This run uses the IHP SG13G2 PDK with a modified .lib file. The gates' delay, capacitance and power values were changed, so the results differ from those of the original IHP SG13G2. The other PDK files (.lef, .gds, wire RC) are unchanged.

`src/rtl/sort_pkg.sv`:
```
// Shared constants and types for the sort batch loader.
//   WORD_W / WORDS_PER_BLK / BLKS_PER_BATCH : key, block and batch geometry
//   BLK_W    : packed block width
//   IDX_W    : block-index width, WCNT_W : word-counter width
//   PAD_KEY  : maximum key, used to pad short batches (SORT_LOADER_PAD_EN builds)
//   pad_state_e : states of the pad FSM
//   pad_tail()  : completes a partial fill register with PAD_KEY words
package sort_pkg;
  localparam int WORD_W         = 32;
  localparam int WORDS_PER_BLK  = 16;
  localparam int BLKS_PER_BATCH = 8;
  localparam int BLK_W          = WORD_W * WORDS_PER_BLK;
  localparam int IDX_W          = $clog2(BLKS_PER_BATCH);
  localparam int WCNT_W         = $clog2(WORDS_PER_BLK);
  localparam logic [WORD_W-1:0] PAD_KEY = 32'hFFFF_FFFF;

  typedef enum logic [1:0] {
    ST_IDLE = 2'd0,
    ST_FILL = 2'd1,
    ST_PAD  = 2'd2
  } pad_state_e;

  // The wcnt most recent words sit in the low bits of the fill register.
  // Shift them to the top and fill every vacated slot with PAD_KEY; with
  // wcnt == 0 the result is an all-pad block.
  function automatic logic [BLK_W-1:0] pad_tail(input logic [BLK_W-1:0] fill,
                                                input logic [WCNT_W-1:0] wcnt);
    int unsigned sh;
    logic [BLK_W-1:0] keep_mask;
    sh        = WORD_W * (WORDS_PER_BLK - int'(wcnt));
    keep_mask = {BLK_W{1'b1}} << sh;
    return (fill << sh) | ({WORDS_PER_BLK{PAD_KEY}} & ~keep_mask);
  endfunction
endpackage

```
`src/rtl/sort_block_loader_if.sv`:
```
// Key-stream and block-stream handshake bundle of the sort batch loader.
//   in_valid/in_ready/in_data/in_last : serial key input
//   blk_valid/blk_ready/blk_data/blk_idx/blk_last : packed block output
//   batch_done : pulse after the last block of a batch is taken
//   err        : sticky framing error
// slave modport = loader view, master modport = host/sorter view.
interface sort_block_loader_if;
  import sort_pkg::*;

  logic              in_valid;
  logic              in_ready;
  logic [WORD_W-1:0] in_data;
  logic              in_last;
  logic              blk_valid;
  logic              blk_ready;
  logic [BLK_W-1:0]  blk_data;
  logic [IDX_W-1:0]  blk_idx;
  logic              blk_last;
  logic              batch_done;
  logic              err;

  modport slave (
    input  in_valid, in_data, in_last, blk_ready,
    output in_ready, blk_valid, blk_data, blk_idx, blk_last, batch_done, err
  );

  modport master (
    output in_valid, in_data, in_last, blk_ready,
    input  in_ready, blk_valid, blk_data, blk_idx, blk_last, batch_done, err
  );
endinterface

```
`src/rtl/sort_word_packer.sv`:
```
// Fill register of the loader: shifts keys in, first key ending at the MSB.
//   shift_en/shift_data : accept one key this cycle
//   pad_en              : complete the current block with PAD_KEY words
//                         (port only present with SORT_LOADER_PAD_EN)
//   move_en             : the completed/pending block leaves this edge
//   next_blk/complete   : block completed in this cycle (combinational, so
//                         the top can move it on the same edge)
//   fill_data/full      : pending complete block that could not move yet
//   wcnt                : words held in the current block, 0..15
module sort_word_packer
  import sort_pkg::*;
(
  input  logic              clk,
  input  logic              rst,
  input  logic              shift_en,
  input  logic [WORD_W-1:0] shift_data,
`ifdef SORT_LOADER_PAD_EN
  input  logic              pad_en,
`endif
  input  logic              move_en,
  output logic [BLK_W-1:0]  fill_data,
  output logic [BLK_W-1:0]  next_blk,
  output logic              complete,
  output logic [WCNT_W-1:0] wcnt,
  output logic              full
);
  logic [BLK_W-1:0]  fill_r;
  logic [WCNT_W-1:0] wcnt_r;
  logic              full_r;
  logic [BLK_W-1:0]  shifted_s;
  logic [BLK_W-1:0]  next_blk_s;
  logic              complete_s;

  // Shifted value and block-completion detection for this cycle.
  always_comb begin
    shifted_s  = {fill_r[BLK_W-WORD_W-1:0], shift_data};
    next_blk_s = shifted_s;
    complete_s = shift_en && (wcnt_r == WCNT_W'(WORDS_PER_BLK - 1));
`ifdef SORT_LOADER_PAD_EN
    if (pad_en) begin
      next_blk_s = pad_tail(fill_r, wcnt_r);
      complete_s = 1'b1;
    end else begin
      next_blk_s = shifted_s;
    end
`endif
  end

  // Fill register, word counter and pending-full flag.
  always_ff @(posedge clk or posedge rst) begin
    if (rst) begin
      fill_r <= {BLK_W{1'b0}};
      wcnt_r <= WCNT_W'(0);
      full_r <= 1'b0;
    end else if (complete_s) begin
      fill_r <= next_blk_s;
      wcnt_r <= WCNT_W'(0);
      full_r <= !move_en;
    end else if (shift_en) begin
      fill_r <= shifted_s;
      wcnt_r <= wcnt_r + WCNT_W'(1);
    end else if (move_en) begin
      full_r <= 1'b0;
    end
  end

  assign fill_data = fill_r;
  assign next_blk  = next_blk_s;
  assign complete  = complete_s;
  assign wcnt      = wcnt_r;
  assign full      = full_r;
endmodule

```
`src/rtl/sort_block_loader.sv`:
```
// Input-side loader of the sorting subsystem: packs 32-bit keys into 512-bit
// blocks (16 keys, first key in [511:480]) and presents 8 blocks per batch.
// Ports: clk, rst (async, active-high), bus (sort_block_loader_if.slave).
// Two-stage buffering: the packer's fill register feeds the output register;
// a completed block moves on the same edge whenever the output is free, so a
// continuous stream with blk_ready high runs at one key per cycle.
// Build option SORT_LOADER_PAD_EN: an early in_last pads the batch with
// all-ones keys up to block 7 instead of flagging a framing error.
module sort_block_loader
  import sort_pkg::*;
(
  input  logic clk,
  input  logic rst,
  sort_block_loader_if.slave bus
);
  logic [BLK_W-1:0]  fill_data_s;
  logic [BLK_W-1:0]  next_blk_s;
  logic [WCNT_W-1:0] wcnt_s;
  logic              complete_s;
  logic              full_s;
  logic              in_ready_s;
  logic              word_take_s;
  logic              out_free_s;
  logic              move_s;
  logic              is_last_pos_s;
  logic              frame_err_s;

  logic [BLK_W-1:0]  blk_data_r;
  logic [IDX_W-1:0]  blk_idx_r;
  logic              blk_last_r;
  logic              blk_valid_r;
  logic [IDX_W-1:0]  bcnt_r;
  logic              batch_done_r;
  logic              err_r;

`ifdef SORT_LOADER_PAD_EN
  pad_state_e state_r;
  pad_state_e state_s;
  logic       pad_go_s;
`endif

  // Handshake and move decisions. A pending full block blocks input, so
  // {bcnt, wcnt} is always the batch position of the word being accepted.
  always_comb begin
`ifdef SORT_LOADER_PAD_EN
    in_ready_s = !full_s && (state_r != ST_PAD);
`else
    in_ready_s = !full_s;
`endif
    word_take_s   = bus.in_valid && in_ready_s;
    out_free_s    = !blk_valid_r || bus.blk_ready;
    move_s        = out_free_s && (full_s || complete_s);
    is_last_pos_s = (bcnt_r == IDX_W'(BLKS_PER_BATCH - 1)) &&
                    (wcnt_s == WCNT_W'(WORDS_PER_BLK - 1));
  end

  // Framing check on each accepted word.
  always_comb begin
    frame_err_s = 1'b0;
    if (word_take_s) begin
`ifdef SORT_LOADER_PAD_EN
      frame_err_s = is_last_pos_s && !bus.in_last;
`else
      frame_err_s = (bus.in_last != is_last_pos_s);
`endif
    end else begin
      frame_err_s = 1'b0;
    end
  end

`ifdef SORT_LOADER_PAD_EN
  // Pad FSM state register.
  always_ff @(posedge clk or posedge rst) begin
    if (rst) begin
      state_r <= ST_IDLE;
    end else begin
      state_r <= state_s;
    end
  end

  // Pad FSM next state: one pad block per cycle until block 7 has moved out.
  always_comb begin
    state_s  = state_r;
    pad_go_s = 1'b0;
    case (state_r)
      ST_IDLE, ST_FILL: begin
        if (word_take_s && bus.in_last && !is_last_pos_s) begin
          state_s = ST_PAD;
        end else if (word_take_s && is_last_pos_s) begin
          state_s = ST_IDLE;
        end else if (word_take_s) begin
          state_s = ST_FILL;
        end else begin
          state_s = state_r;
        end
      end
      ST_PAD: begin
        pad_go_s = !full_s;
        if (move_s && (bcnt_r == IDX_W'(BLKS_PER_BATCH - 1))) begin
          state_s = ST_IDLE;
        end else begin
          state_s = ST_PAD;
        end
      end
      default: begin
        state_s = ST_IDLE;
      end
    endcase
  end
`endif

  sort_word_packer u_packer (
    .clk       (clk),
    .rst       (rst),
    .shift_en  (word_take_s),
    .shift_data(bus.in_data),
`ifdef SORT_LOADER_PAD_EN
    .pad_en    (pad_go_s),
`endif
    .move_en   (move_s),
    .fill_data (fill_data_s),
    .next_blk  (next_blk_s),
    .complete  (complete_s),
    .wcnt      (wcnt_s),
    .full      (full_s)
  );

  // Output register: load on a move, otherwise drop valid once consumed.
  always_ff @(posedge clk or posedge rst) begin
    if (rst) begin
      blk_data_r  <= {BLK_W{1'b0}};
      blk_idx_r   <= IDX_W'(0);
      blk_last_r  <= 1'b0;
      blk_valid_r <= 1'b0;
    end else if (move_s) begin
      blk_data_r  <= full_s ? fill_data_s : next_blk_s;
      blk_idx_r   <= bcnt_r;
      blk_last_r  <= (bcnt_r == IDX_W'(BLKS_PER_BATCH - 1));
      blk_valid_r <= 1'b1;
    end else if (bus.blk_ready) begin
      blk_valid_r <= 1'b0;
    end
  end

  // Block counter: one step per move, wraps so each batch starts at block 0.
  always_ff @(posedge clk or posedge rst) begin
    if (rst) begin
      bcnt_r <= IDX_W'(0);
    end else if (move_s) begin
      bcnt_r <= bcnt_r + IDX_W'(1);
    end
  end

  // Batch-done pulse (cycle after the last block is taken) and sticky error.
  always_ff @(posedge clk or posedge rst) begin
    if (rst) begin
      batch_done_r <= 1'b0;
      err_r        <= 1'b0;
    end else begin
      batch_done_r <= blk_valid_r && bus.blk_ready && blk_last_r;
      if (frame_err_s) begin
        err_r <= 1'b1;
      end
    end
  end

  assign bus.in_ready   = in_ready_s;
  assign bus.blk_valid  = blk_valid_r;
  assign bus.blk_data   = blk_data_r;
  assign bus.blk_idx    = blk_idx_r;
  assign bus.blk_last   = blk_last_r;
  assign bus.batch_done = batch_done_r;
  assign bus.err        = err_r;
endmodule

```
`src/flat_wrapper.sv`:
```
// flat-port wrapper written by rule: the top's interface ports become plain ports
module sort_block_loader_flat import sort_pkg::*;
  (clk, rst, bus_in_valid, bus_in_data, bus_in_last, bus_blk_ready, bus_in_ready, bus_blk_valid, bus_blk_data, bus_blk_idx, bus_blk_last, bus_batch_done, bus_err);
  sort_block_loader_if bus_i ();
  input  logic clk;
  input  logic rst;
  input wire logic [$bits(bus_i.in_valid)-1:0] bus_in_valid;
  input wire logic [$bits(bus_i.in_data)-1:0] bus_in_data;
  input wire logic [$bits(bus_i.in_last)-1:0] bus_in_last;
  input wire logic [$bits(bus_i.blk_ready)-1:0] bus_blk_ready;
  output wire logic [$bits(bus_i.in_ready)-1:0] bus_in_ready;
  output wire logic [$bits(bus_i.blk_valid)-1:0] bus_blk_valid;
  output wire logic [$bits(bus_i.blk_data)-1:0] bus_blk_data;
  output wire logic [$bits(bus_i.blk_idx)-1:0] bus_blk_idx;
  output wire logic [$bits(bus_i.blk_last)-1:0] bus_blk_last;
  output wire logic [$bits(bus_i.batch_done)-1:0] bus_batch_done;
  output wire logic [$bits(bus_i.err)-1:0] bus_err;
  assign bus_i.in_valid = bus_in_valid;
  assign bus_i.in_data = bus_in_data;
  assign bus_i.in_last = bus_in_last;
  assign bus_i.blk_ready = bus_blk_ready;
  assign bus_in_ready = bus_i.in_ready;
  assign bus_blk_valid = bus_i.blk_valid;
  assign bus_blk_data = bus_i.blk_data;
  assign bus_blk_idx = bus_i.blk_idx;
  assign bus_blk_last = bus_i.blk_last;
  assign bus_batch_done = bus_i.batch_done;
  assign bus_err = bus_i.err;
  sort_block_loader u_core (.clk(clk), .rst(rst), .bus(bus_i));
endmodule
```
`config.mk`:
```
export PLATFORM = ihp-sg13g2
export DESIGN_NAME = sort_block_loader_flat
export DESIGN_NICKNAME = d
export VERILOG_FILES = /design/src/rtl/sort_pkg.sv /design/src/rtl/sort_block_loader_if.sv /design/src/rtl/sort_word_packer.sv /design/src/rtl/sort_block_loader.sv /design/src/flat_wrapper.sv
export SDC_FILE = /design/constraint.sdc
export NUM_CORES = 2
export LEC_CHECK = 0
export BUFFER_PORTS_ARGS = -buffer_cell sg13g2_buf_4
export CAP_MARGIN = 10
export CORE_MARGIN = 20
export CORE_UTILIZATION = 58
export CTS_BUF_LIST = sg13g2_buf_16
export DETAILED_ROUTE_END_ITERATION = 8
export HOLD_SLACK_MARGIN = 0.12
export LIB_FILES = /design/modified/sg13g2_stdcell_typ_1p20V_25C.lib
export PLACE_DENSITY = 0.8
export SKIP_LAST_GASP = 1
export SYNTH_ARGS = -nofsm -noshare
export SYNTH_HDL_FRONTEND = slang
export SYNTH_SLANG_ARGS = --single-unit
export TNS_END_PERCENT = 1
```
`constraint.sdc`:
```
create_clock -name clk -period 35.9 [get_ports clk]
set_input_delay 3.59 -clock clk [delete_from_list [all_inputs] [get_ports clk]]
set_output_delay 3.59 -clock clk [all_outputs]
set_load 0.1 [all_outputs]
```
`ihp-sg13g2_excerpts/config.mk`:
```
# From ihp-sg13g2/config.mk (excerpt)
# The design's config.mk overrides what is set with ?=.
export DONT_USE_CELLS += \
sg13g2_lgcp_1 \
sg13g2_sighold \
sg13g2_slgcp_1 \
sg13g2_dfrbp_2
export MIN_ROUTING_LAYER    ?= Metal2
export MAX_ROUTING_LAYER    ?= Metal5
```
`ihp-sg13g2_excerpts/tech.lef`:
```
# From ihp-sg13g2/lef/sg13g2_tech.lef (excerpt)
LAYER Metal2
  TYPE ROUTING ;
  DIRECTION VERTICAL ;
  PITCH 0.48 ;
  WIDTH 0.20 ;
END Metal2
LAYER Metal3
  TYPE ROUTING ;
  DIRECTION HORIZONTAL ;
  PITCH 0.42 ;
  WIDTH 0.20 ;
END Metal3
LAYER Metal4
  TYPE ROUTING ;
  DIRECTION VERTICAL ;
  PITCH 0.48 ;
  WIDTH 0.20 ;
END Metal4
LAYER Metal5
  TYPE ROUTING ;
  DIRECTION HORIZONTAL ;
  PITCH 0.42 ;
  WIDTH 0.20 ;
END Metal5
# From ihp-sg13g2/lef/sg13g2_stdcell.lef (excerpt)
SITE CoreSite
  CLASS CORE ;
  SIZE 0.48 BY 3.78 ;
END CoreSite
```
`ihp-sg13g2_excerpts/setRC.tcl`:
```
# From ihp-sg13g2/setRC.tcl (excerpt)
# kohm/um and pF/um, for estimates until the routed wires are extracted.
set_layer_rc -layer Metal2 -resistance 2.53519E-03 -capacitance 1.69121E-04
set_layer_rc -layer Metal3 -resistance 1.54329E-03 -capacitance 1.82832E-04
set_layer_rc -layer Metal4 -resistance 6.31424E-04 -capacitance 1.66454E-04
set_layer_rc -layer Metal5 -resistance 6.84051E-04 -capacitance 8.57431E-05
set_wire_rc -signal -resistance 2.07259E-03 -capacitance 1.73072E-04
set_wire_rc -clock -resistance 2.48603E-03 -capacitance 1.44812E-04
```
`ihp-sg13g2_excerpts/modified/cells.lib`:
```
/* Modified .lib (not the original IHP SG13G2 values) */
/* Excerpt of the modified library that the flow read. Cells: for some kinds of gate, the type with
   the most instances after synthesis. Some cells of the worst setup path after synthesis are
   included. Delay tables are given for some arcs of that path, cut to the rows and columns near its
   slews and loads. Of an arc's conditions, only those that set its delay on the path are kept.
   Further tables are examples, with their first few index points only. Other cells, attributes and
   tables are omitted. */
/* /design/modified/sg13g2_stdcell_typ_1p20V_25C.lib (modified) */
library (sg13g2_stdcell_typ_1p20V_25C) {
  delay_model : table_lookup;
  capacitive_load_unit (1,pf);
  leakage_power_unit : "1pW";
  time_unit : "1ns";
  voltage_unit : "1V";
  nom_voltage : 1.2;
  power_lut_template (POWER_7x7ds1) {
    variable_1 : input_transition_time;
    variable_2 : total_output_net_capacitance;
  }
  lu_table_template (TIMING_DELAY_7x7ds1) {
    variable_1 : input_net_transition;
    variable_2 : total_output_net_capacitance;
  }
  power_lut_template (passive_POWER_7x1ds1) {
    variable_1 : input_transition_time;
  }
  cell (sg13g2_a21o_1) {
    area : 12.7008;
    cell_leakage_power : 201.036;
    pin (X) {
      direction : "output";
      function : "((A1*A2)+B1)";
      timing () {
        related_pin : "A1";
        timing_sense : positive_unate;
        timing_type : combinational;
        cell_rise (TIMING_DELAY_7x7ds1) {
          index_1 ("0.0186, 0.0966");
          index_2 ("0.001, 0.0234, 0.039");
          values ( \
            "0.162345, 0.304435, 0.392901", \
            "0.234452, 0.376793, 0.465217" \
          );
        }
      }
    }
    pin (A1) {
      direction : "input";
      capacitance : 0.00274476;
    }
    pin (A2) {
      direction : "input";
      capacitance : 0.00283541;
    }
    pin (B1) {
      direction : "input";
      capacitance : 0.00265795;
    }
  }
  cell (sg13g2_and4_1) {
    area : 14.5152;
    cell_leakage_power : 208.115;
    pin (X) {
      direction : "output";
      function : "(A*B*C*D)";
      timing () {
        related_pin : "A";
        timing_sense : positive_unate;
        timing_type : combinational;
        cell_rise (TIMING_DELAY_7x7ds1) {
          index_1 ("0.0186, 0.0966, 0.174");
          index_2 ("0.001, 0.0234");
          values ( \
            "0.171812, 0.296941", \
            "0.217229, 0.343394", \
            "0.254322, 0.381871" \
          );
        }
      }
    }
    pin (A) {
      direction : "input";
      capacitance : 0.00199061;
    }
    pin (B) {
      direction : "input";
      capacitance : 0.00209646;
    }
    pin (C) {
      direction : "input";
      capacitance : 0.0020926;
    }
    pin (D) {
      direction : "input";
      capacitance : 0.00209929;
    }
  }
  cell (sg13g2_buf_1) {
    area : 7.2576;
    cell_leakage_power : 190.848;
    pin (X) {
      direction : "output";
      function : "A";
      internal_power () {
        related_pin : "A";
        rise_power (POWER_7x7ds1) {
          index_1 ("0.0186, 0.0966");
          index_2 ("0.001, 0.0234, 0.039");
          values ( \
            "0.00525727, 0.00563447, 0.00562478", \
            "0.00500761, 0.00531678, 0.00538744" \
          );
        }
      }
    }
    pin (A) {
      direction : "input";
      capacitance : 0.00185598;
    }
  }
  cell (sg13g2_buf_16) {
    area : 45.36;
    pin (X) {
      direction : "output";
      function : "A";
      timing () {
        related_pin : "A";
        timing_sense : positive_unate;
        timing_type : combinational;
        cell_fall (TIMING_DELAY_7x7ds1) {
          index_1 ("0.0186, 0.0966");
          index_2 ("0.001, 0.3744");
          values ( \
            "0.0725913, 0.148994", \
            "0.115181, 0.193071" \
          );
        }
      }
    }
    pin (A) {
      direction : "input";
      capacitance : 0.0139809;
    }
  }
  cell (sg13g2_buf_4) {
    area : 14.5152;
    pin (X) {
      direction : "output";
      function : "A";
      timing () {
        related_pin : "A";
        timing_sense : positive_unate;
        timing_type : combinational;
        cell_fall (TIMING_DELAY_7x7ds1) {
          index_1 ("0.0186, 0.0966");
          index_2 ("0.001, 0.0936, 0.156");
          values ( \
            "0.0718113, 0.145643, 0.186368", \
            "0.114822, 0.189813, 0.230719" \
          );
        }
      }
    }
    pin (A) {
      direction : "input";
      capacitance : 0.00303576;
    }
  }
  cell (sg13g2_buf_8) {
    area : 23.5872;
    pin (X) {
      direction : "output";
      function : "A";
      timing () {
        related_pin : "A";
        timing_sense : positive_unate;
        timing_type : combinational;
        cell_fall (TIMING_DELAY_7x7ds1) {
          index_1 ("0.0186, 0.0966");
          index_2 ("0.001, 0.1872");
          values ( \
            "0.0724969, 0.147872", \
            "0.115228, 0.191994" \
          );
        }
      }
    }
    pin (A) {
      direction : "input";
      capacitance : 0.00702394;
    }
  }
  cell (sg13g2_dfrbpq_1) {
    area : 48.9888;
    cell_leakage_power : 1296.71;
    pin (Q) {
      direction : "output";
      function : "IQ";
      timing () {
        related_pin : "CLK";
        timing_sense : non_unate;
        timing_type : rising_edge;
        cell_rise (TIMING_DELAY_7x7ds1) {
          index_1 ("0.0186, 0.0966");
          index_2 ("0.001, 0.0234, 0.039");
          values ( \
            "0.246973, 0.350058, 0.418498", \
            "0.306335, 0.410329, 0.478952" \
          );
        }
      }
    }
    pin (CLK) {
      direction : "input";
      capacitance : 0.00246502;
      internal_power () {
        rise_power (passive_POWER_7x1ds1) {
          index_1 ("0.0186, 0.0966");
          values ( \
            "0.00983165, 0.00948784" \
          );
        }
      }
    }
    pin (D) {
      direction : "input";
      capacitance : 0.00126346;
    }
    pin (RESET_B) {
      direction : "input";
      capacitance : 0.00452713;
    }
    ff (IQ,IQN) {
      clear : "RESET_B'";
      clocked_on : "CLK";
      next_state : "D";
    }
  }
  cell (sg13g2_inv_1) {
    area : 5.4432;
    cell_leakage_power : 81.9042;
    pin (Y) {
      direction : "output";
      function : "!(A)";
      timing () {
        related_pin : "A";
        timing_sense : negative_unate;
        timing_type : combinational;
        cell_fall (TIMING_DELAY_7x7ds1) {
          index_1 ("0.0186, 0.0966");
          index_2 ("0.001, 0.0234");
          values ( \
            "0.0326094, 0.118323", \
            "0.0650821, 0.193274" \
          );
        }
      }
    }
    pin (A) {
      direction : "input";
      capacitance : 0.00237998;
    }
  }
  cell (sg13g2_mux2_1) {
    area : 18.144;
    cell_leakage_power : 613.384;
    pin (X) {
      direction : "output";
      function : "(!S*A0)+(S*A1)";
      timing () {
        related_pin : "S";
        timing_sense : negative_unate;
        timing_type : combinational;
        when : "(A0 * !A1)";
        cell_rise (TIMING_DELAY_7x7ds1) {
          index_1 ("0.0186, 0.0966, 0.174");
          index_2 ("0.001, 0.0234, 0.039");
          values ( \
            "0.120184, 0.192196, 0.237626", \
            "0.154818, 0.226937, 0.272382", \
            "0.176356, 0.248449, 0.293811" \
          );
        }
      }
      internal_power () {
        related_pin : "S";
        rise_power (POWER_7x7ds1) {
          index_1 ("0.0186, 0.0966, 0.174");
          index_2 ("0.001, 0.0234");
          values ( \
            "0.00880447, 0.00917365", \
            "0.00871587, 0.00906633", \
            "0.0086856, 0.00896739" \
          );
        }
      }
    }
    pin (A0) {
      direction : "input";
      capacitance : 0.00219663;
    }
    pin (A1) {
      direction : "input";
      capacitance : 0.00227884;
    }
    pin (S) {
      direction : "input";
      capacitance : 0.00398974;
    }
  }
  cell (sg13g2_nand2_1) {
    area : 7.2576;
    cell_leakage_power : 104.807;
    pin (Y) {
      direction : "output";
      function : "!(A*B)";
      timing () {
        related_pin : "B";
        timing_sense : negative_unate;
        timing_type : combinational;
        cell_fall (TIMING_DELAY_7x7ds1) {
          index_1 ("0.0966, 0.174, 0.3294, 0.6408");
          index_2 ("0.001, 0.0234, 0.039");
          values ( \
            "0.085363, 0.236036, 0.328225", \
            "0.105779, 0.280793, 0.377523", \
            "0.132036, 0.354048, 0.462882", \
            "0.166917, 0.468032, 0.602096" \
          );
        }
      }
    }
    pin (A) {
      direction : "input";
      capacitance : 0.00259734;
    }
    pin (B) {
      direction : "input";
      capacitance : 0.00268031;
    }
  }
  cell (sg13g2_nor2_1) {
    area : 7.2576;
    cell_leakage_power : 113.605;
    pin (Y) {
      direction : "output";
      function : "!(A+B)";
      timing () {
        related_pin : "A";
        timing_sense : negative_unate;
        timing_type : combinational;
        cell_rise (TIMING_DELAY_7x7ds1) {
          index_1 ("0.0186, 0.0966, 0.174");
          index_2 ("0.001, 0.0234, 0.039");
          values ( \
            "0.0717309, 0.295688, 0.44921", \
            "0.112194, 0.348908, 0.502947", \
            "0.13418, 0.395345, 0.551348" \
          );
        }
      }
    }
    pin (A) {
      direction : "input";
      capacitance : 0.00304068;
    }
    pin (B) {
      direction : "input";
      capacitance : 0.00291906;
    }
  }
  cell (sg13g2_o21ai_1) {
    area : 9.072;
    cell_leakage_power : 178.562;
    pin (Y) {
      direction : "output";
      function : "!((A1+A2)*B1)";
      timing () {
        related_pin : "A1";
        timing_sense : negative_unate;
        timing_type : combinational;
        cell_rise (TIMING_DELAY_7x7ds1) {
          index_1 ("0.0186, 0.0966, 0.174");
          index_2 ("0.001, 0.0234, 0.039");
          values ( \
            "0.0975886, 0.326495, 0.483237", \
            "0.139209, 0.373807, 0.530961", \
            "0.166271, 0.414297, 0.572027" \
          );
        }
      }
    }
    pin (A1) {
      direction : "input";
      capacitance : 0.00266352;
    }
    pin (A2) {
      direction : "input";
      capacitance : 0.00263907;
    }
    pin (B1) {
      direction : "input";
      capacitance : 0.00253561;
    }
  }
  cell (sg13g2_xnor2_1) {
    area : 14.5152;
    cell_leakage_power : 333.052;
    pin (Y) {
      direction : "output";
      function : "!(A^B)";
      timing () {
        related_pin : "A";
        timing_sense : non_unate;
        timing_type : combinational;
        cell_rise (TIMING_DELAY_7x7ds1) {
          index_1 ("0.0186, 0.0966");
          index_2 ("0.001, 0.0234, 0.039");
          values ( \
            "0.0620116, 0.212513, 0.315036", \
            "0.0934091, 0.249185, 0.352122" \
          );
        }
      }
    }
    pin (A) {
      direction : "input";
      capacitance : 0.00567801;
    }
    pin (B) {
      direction : "input";
      capacitance : 0.00513919;
    }
  }
}
```
# results with the modified .lib
======== Cells and area after synthesis, for the excerpt's cell types ========
cells by type
  library cell                  count  area (µm²)
  mux2_1                        1539   27923.6
  dfrbpq_1                      1039   50899.4
  buf_1                         571    4144.1
  buf_4                         55     798.3
  xnor2_1                       7      101.6
  buf_16                        4      181.4
  buf_8                         4      94.3
  nand2_1                       4      29.0
  o21ai_1                       3      27.2
  nor2_1                        3      21.8
  inv_1                         3      16.3
  and4_1                        1      14.5
  a21o_1                        1      12.7
  types not in the excerpt (8)  44     413.7
  total                         3278   84678.0

======== Worst setup path after synthesis, arc by arc ========
OpenSTA, ideal clock, no wires.
launch
  path kind ............................... input to register
  arrival at the input port ............... 3.5900 ns
arc by arc
  library cell  timing arc  edge in and out  slew at the input (ns)  output load (pF)  cell delay (ns)
  inv_1         A->Y        rise->fall       0.0000                  0.0054            0.0398
  o21ai_1       A1->Y       fall->rise       0.0323                  0.0084            0.1807
  nand2_1       B->Y        rise->fall       0.1950                  0.0029            0.1248
  buf_4         A->X        fall->fall       0.0723                  0.0244            0.1202
  buf_8         A->X        fall->fall       0.0402                  0.0312            0.0966
  buf_16        A->X        fall->fall       0.0321                  0.0676            0.0936
  buf_16        A->X        fall->fall       0.0332                  0.0395            0.0885
  mux2_1        S->X        fall->rise       0.0274                  0.0012            0.1249
end of the path
  data arrival time ....................... 4.4592 ns
  data required time ...................... 35.6986 ns
  setup slack ............................. 31.2393 ns

# results with the modified .lib
==> run metrics <==
via count 25,800; Die Y 422 um; LEAKAGE 7650 nW; max-slew violations 0; clock latency on the worst-skew pair 0.45 ns; CTS tree done; clk root buf buf_16; Tapcells 0; critical path's top delay family buffers and inverters; WP buf/inv 14; Hold Vio Cnt, Final 0; die area 178,000 sq um; Rows 100; Setup TNS 0 ns; Least-Margin Pin Slew 0.436 ns; Num CTS Buffers 179; antenna-violating nets left 0; Initial Util 58.7%; Hold Path Stages 1; Max Root-Sink Buffers 4; synthesized flop and latch total 1,039; reg2reg setup slack 32.32 ns; period utilization 18.6%; DR iter-0 viols 1,159; mapped cell area 84,700 sq um; Post-CTS Setup Repair Bufs 0; RR Startpoint u_core.u_packer.wcnt[0]; critical path class in2async; average wire per standard cell 42.8 um; status finished, violations left; first-pass GRT wire length 238,000 um; Max transition margin 82.6%; Final min period 6.67 ns; Synth area leader dfrbpq_1; largest net degree at the start of global routing 17; Final Setup Violations 0; port bufs 556; startpoint types input pin; H-tree depth 5; max-fanout violation count 1; Yosys cell types 21; Max Cap Viol 0; CP peak stage delay 0.29 ns; Max FO, Critical Path 8; die width 422 um; max frequency 0.150 GHz; synth top area cells dfrbpq_1, mux2_1, buf_1; Area Growth Syn to Fin 16.5%; routed wire length 162,000 um; ant diodes 0; remaining global-route overflow 0; Post-CTS Resized 0; Core Footprint 144,000 sq um; Worst Path Required 36.07 ns; clk_skew 0.0117 ns; I/O Pins 557; layout cell share with drive strength beyond 1 19.4%; min-delay src u_core.u_packer.fill_data[488]; Synthesized Nets 3,315; syn avg cell area 25.8 sq um; Yosys warning count 1; GP Congestion 0.566; commonest non-fill, non-tap cell in the layout mux2_1; failing checks max-fanout violations; DP Wirelength 127,000 um; worst vdd ir 0.000530 V; pwr dens 49.6 nW/um^2; pre-CTS setup slack 28.80 ns; RR Endpoint u_core.bus.blk_data[296]; cells along the critical path buf_4 > inv_1 > buf_1 > buf_1 > buf_1 > buf_1 > buf_1 > buf_1 > buf_1 > buf_1 > buf_1 > buf_1 > buf_1 > buf_1; Setup crit end kind async pin; Nets 3,829; DR DRC count 0; first-pass iteration count of the detailed router 5; Slowest-stage cell, CP buf_1; CP dominant cell by count buf_1; Synth top area share 60.1%; R2R depth 12; register area share after synthesis 60.1%; vias in the first global route 28,700; commonest non-fill, non-tap cells in the layout mux2_1, dfrbpq_1, buf_4; HP Class reg2reg; Hold Path End u_core.u_packer.fill_data[488]; Post-Synthesis Cells 3,278; CTS sink cnt 1,039; RSZ-0062 raised after global routing no; via/cell ratio 6.79; final worst setup slack 29.23 ns; CTS clk-pin slew, worst paths 0.03 ns; # hold bufs at CTS 0; initial antenna violation count 0; GRT Total Usage 11.5%; CP arrival 6.84 ns
[flip-flops by register name (all words and copies together) (netlist names)]
signal,count
u_core.bus.blk_idx,3
u_core.u_packer.wcnt,4
u_core.bus.blk_data,512
u_core.bus.batch_done,1
u_core.bus.err,1
u_core.bus.blk_valid,1
u_core.bcnt_r,3
u_core.bus.blk_last,1
u_core.u_packer.fill_data,512
u_core.u_packer.full,1
[cell type report]
type	instances	area, sq um
Fill cell	5637	45600
Sequential cell	1039	50900
Clock buffer	181	8210
Clock inverter	1	5.44
Inverter	3	16.3
Timing Repair Buffer	1000	11300
Multi-Input combinational cell	1569	28200
[cell families (layout without fill, tap and decap cells)]
family | Yosys count | count (layout) | synth area share (%)
buffers and inverters | 670 | 1185 | 6.54
muxes | 1539 | 1539 | 33.0
and+or+nand+nor | 17 | 17 | 0.184
DFF | 1039 | 1039 | 60.1
AOI/OAI and AO/OA | 5 | 5 | 0.0579
xor gates and xnor gates | 8 | 8 | 0.137
[cells in the mapped netlist (all sizes together)]
cell type and n:
buf 667, nor2b 1, nand2 4, nor2 3
a21oi 1, and3 1, o21ai 3, inv 3
dfrbpq 1039, nand3 3, mux2 1539, nand4 3
nand2b 1, xnor2 7, a21o 1, xor2 1
and4 1
[power breakdown]
| part | internal (W) | switching (W) |
|---|---|---|
| sequential | 0.00197 | 0.000282 |
| clock | 0.000674 | 0.000313 |
| combinational | 0.000553 | 0.00110 |
[per-layer routing]
layer	routed length, um	GRT usage [%]
Metal4	2090	0.181
Metal2	88400	28.6
Metal5	0	0
Metal3	71800	18.3
[through the flow]
stage | power (W) | util (%) | std cells | hold WS [ns] | area [sq um]
6_report | 0.00490 | 68.4 | 3793 | 0.444 | 98700
5_1_grt | 0.00504 | 68.4 | 3793 | 0.457 | 98700
4_1_cts | 0.00491 | 68.4 | 3793 | 0.446 | 98700
3_5_place_dp | 0.00392 | 62.7 | 3611 | 0.432 | 90500
3_3_place_gp | 0.00388 | 62.7 | 3611 | 0.425 | 90500
2_1_floorplan | 0.00361 | - | 3278 | 0.407 | 84700
[worst reg2reg max path, delay by kind of cell (launching register included)]
family	cells	stage delay (ns)
AO/OA/AOI/OAI	1	0.33
buffers and inverters	8	1.89
flip-flops	1	0.37
AND/OR/NAND/NOR	2	0.62
multiplexers	1	0.18
[worst max-delay path by stage]
stage,end,start,cells past startpoint
6_report,u_core.bus.blk_data[303],rst,14
5_1_grt,u_core.bus.blk_data[303],rst,14
4_1_cts,u_core.bus.blk_data[303],rst,14
3_5_place_dp,u_core.bus.blk_data[303],rst,14
3_3_place_gp,u_core.bus.blk_data[303],rst,14
2_1_floorplan,u_core.bcnt_r[0],rst,1
No activity file was read; power rests on OpenSTA's default activity.
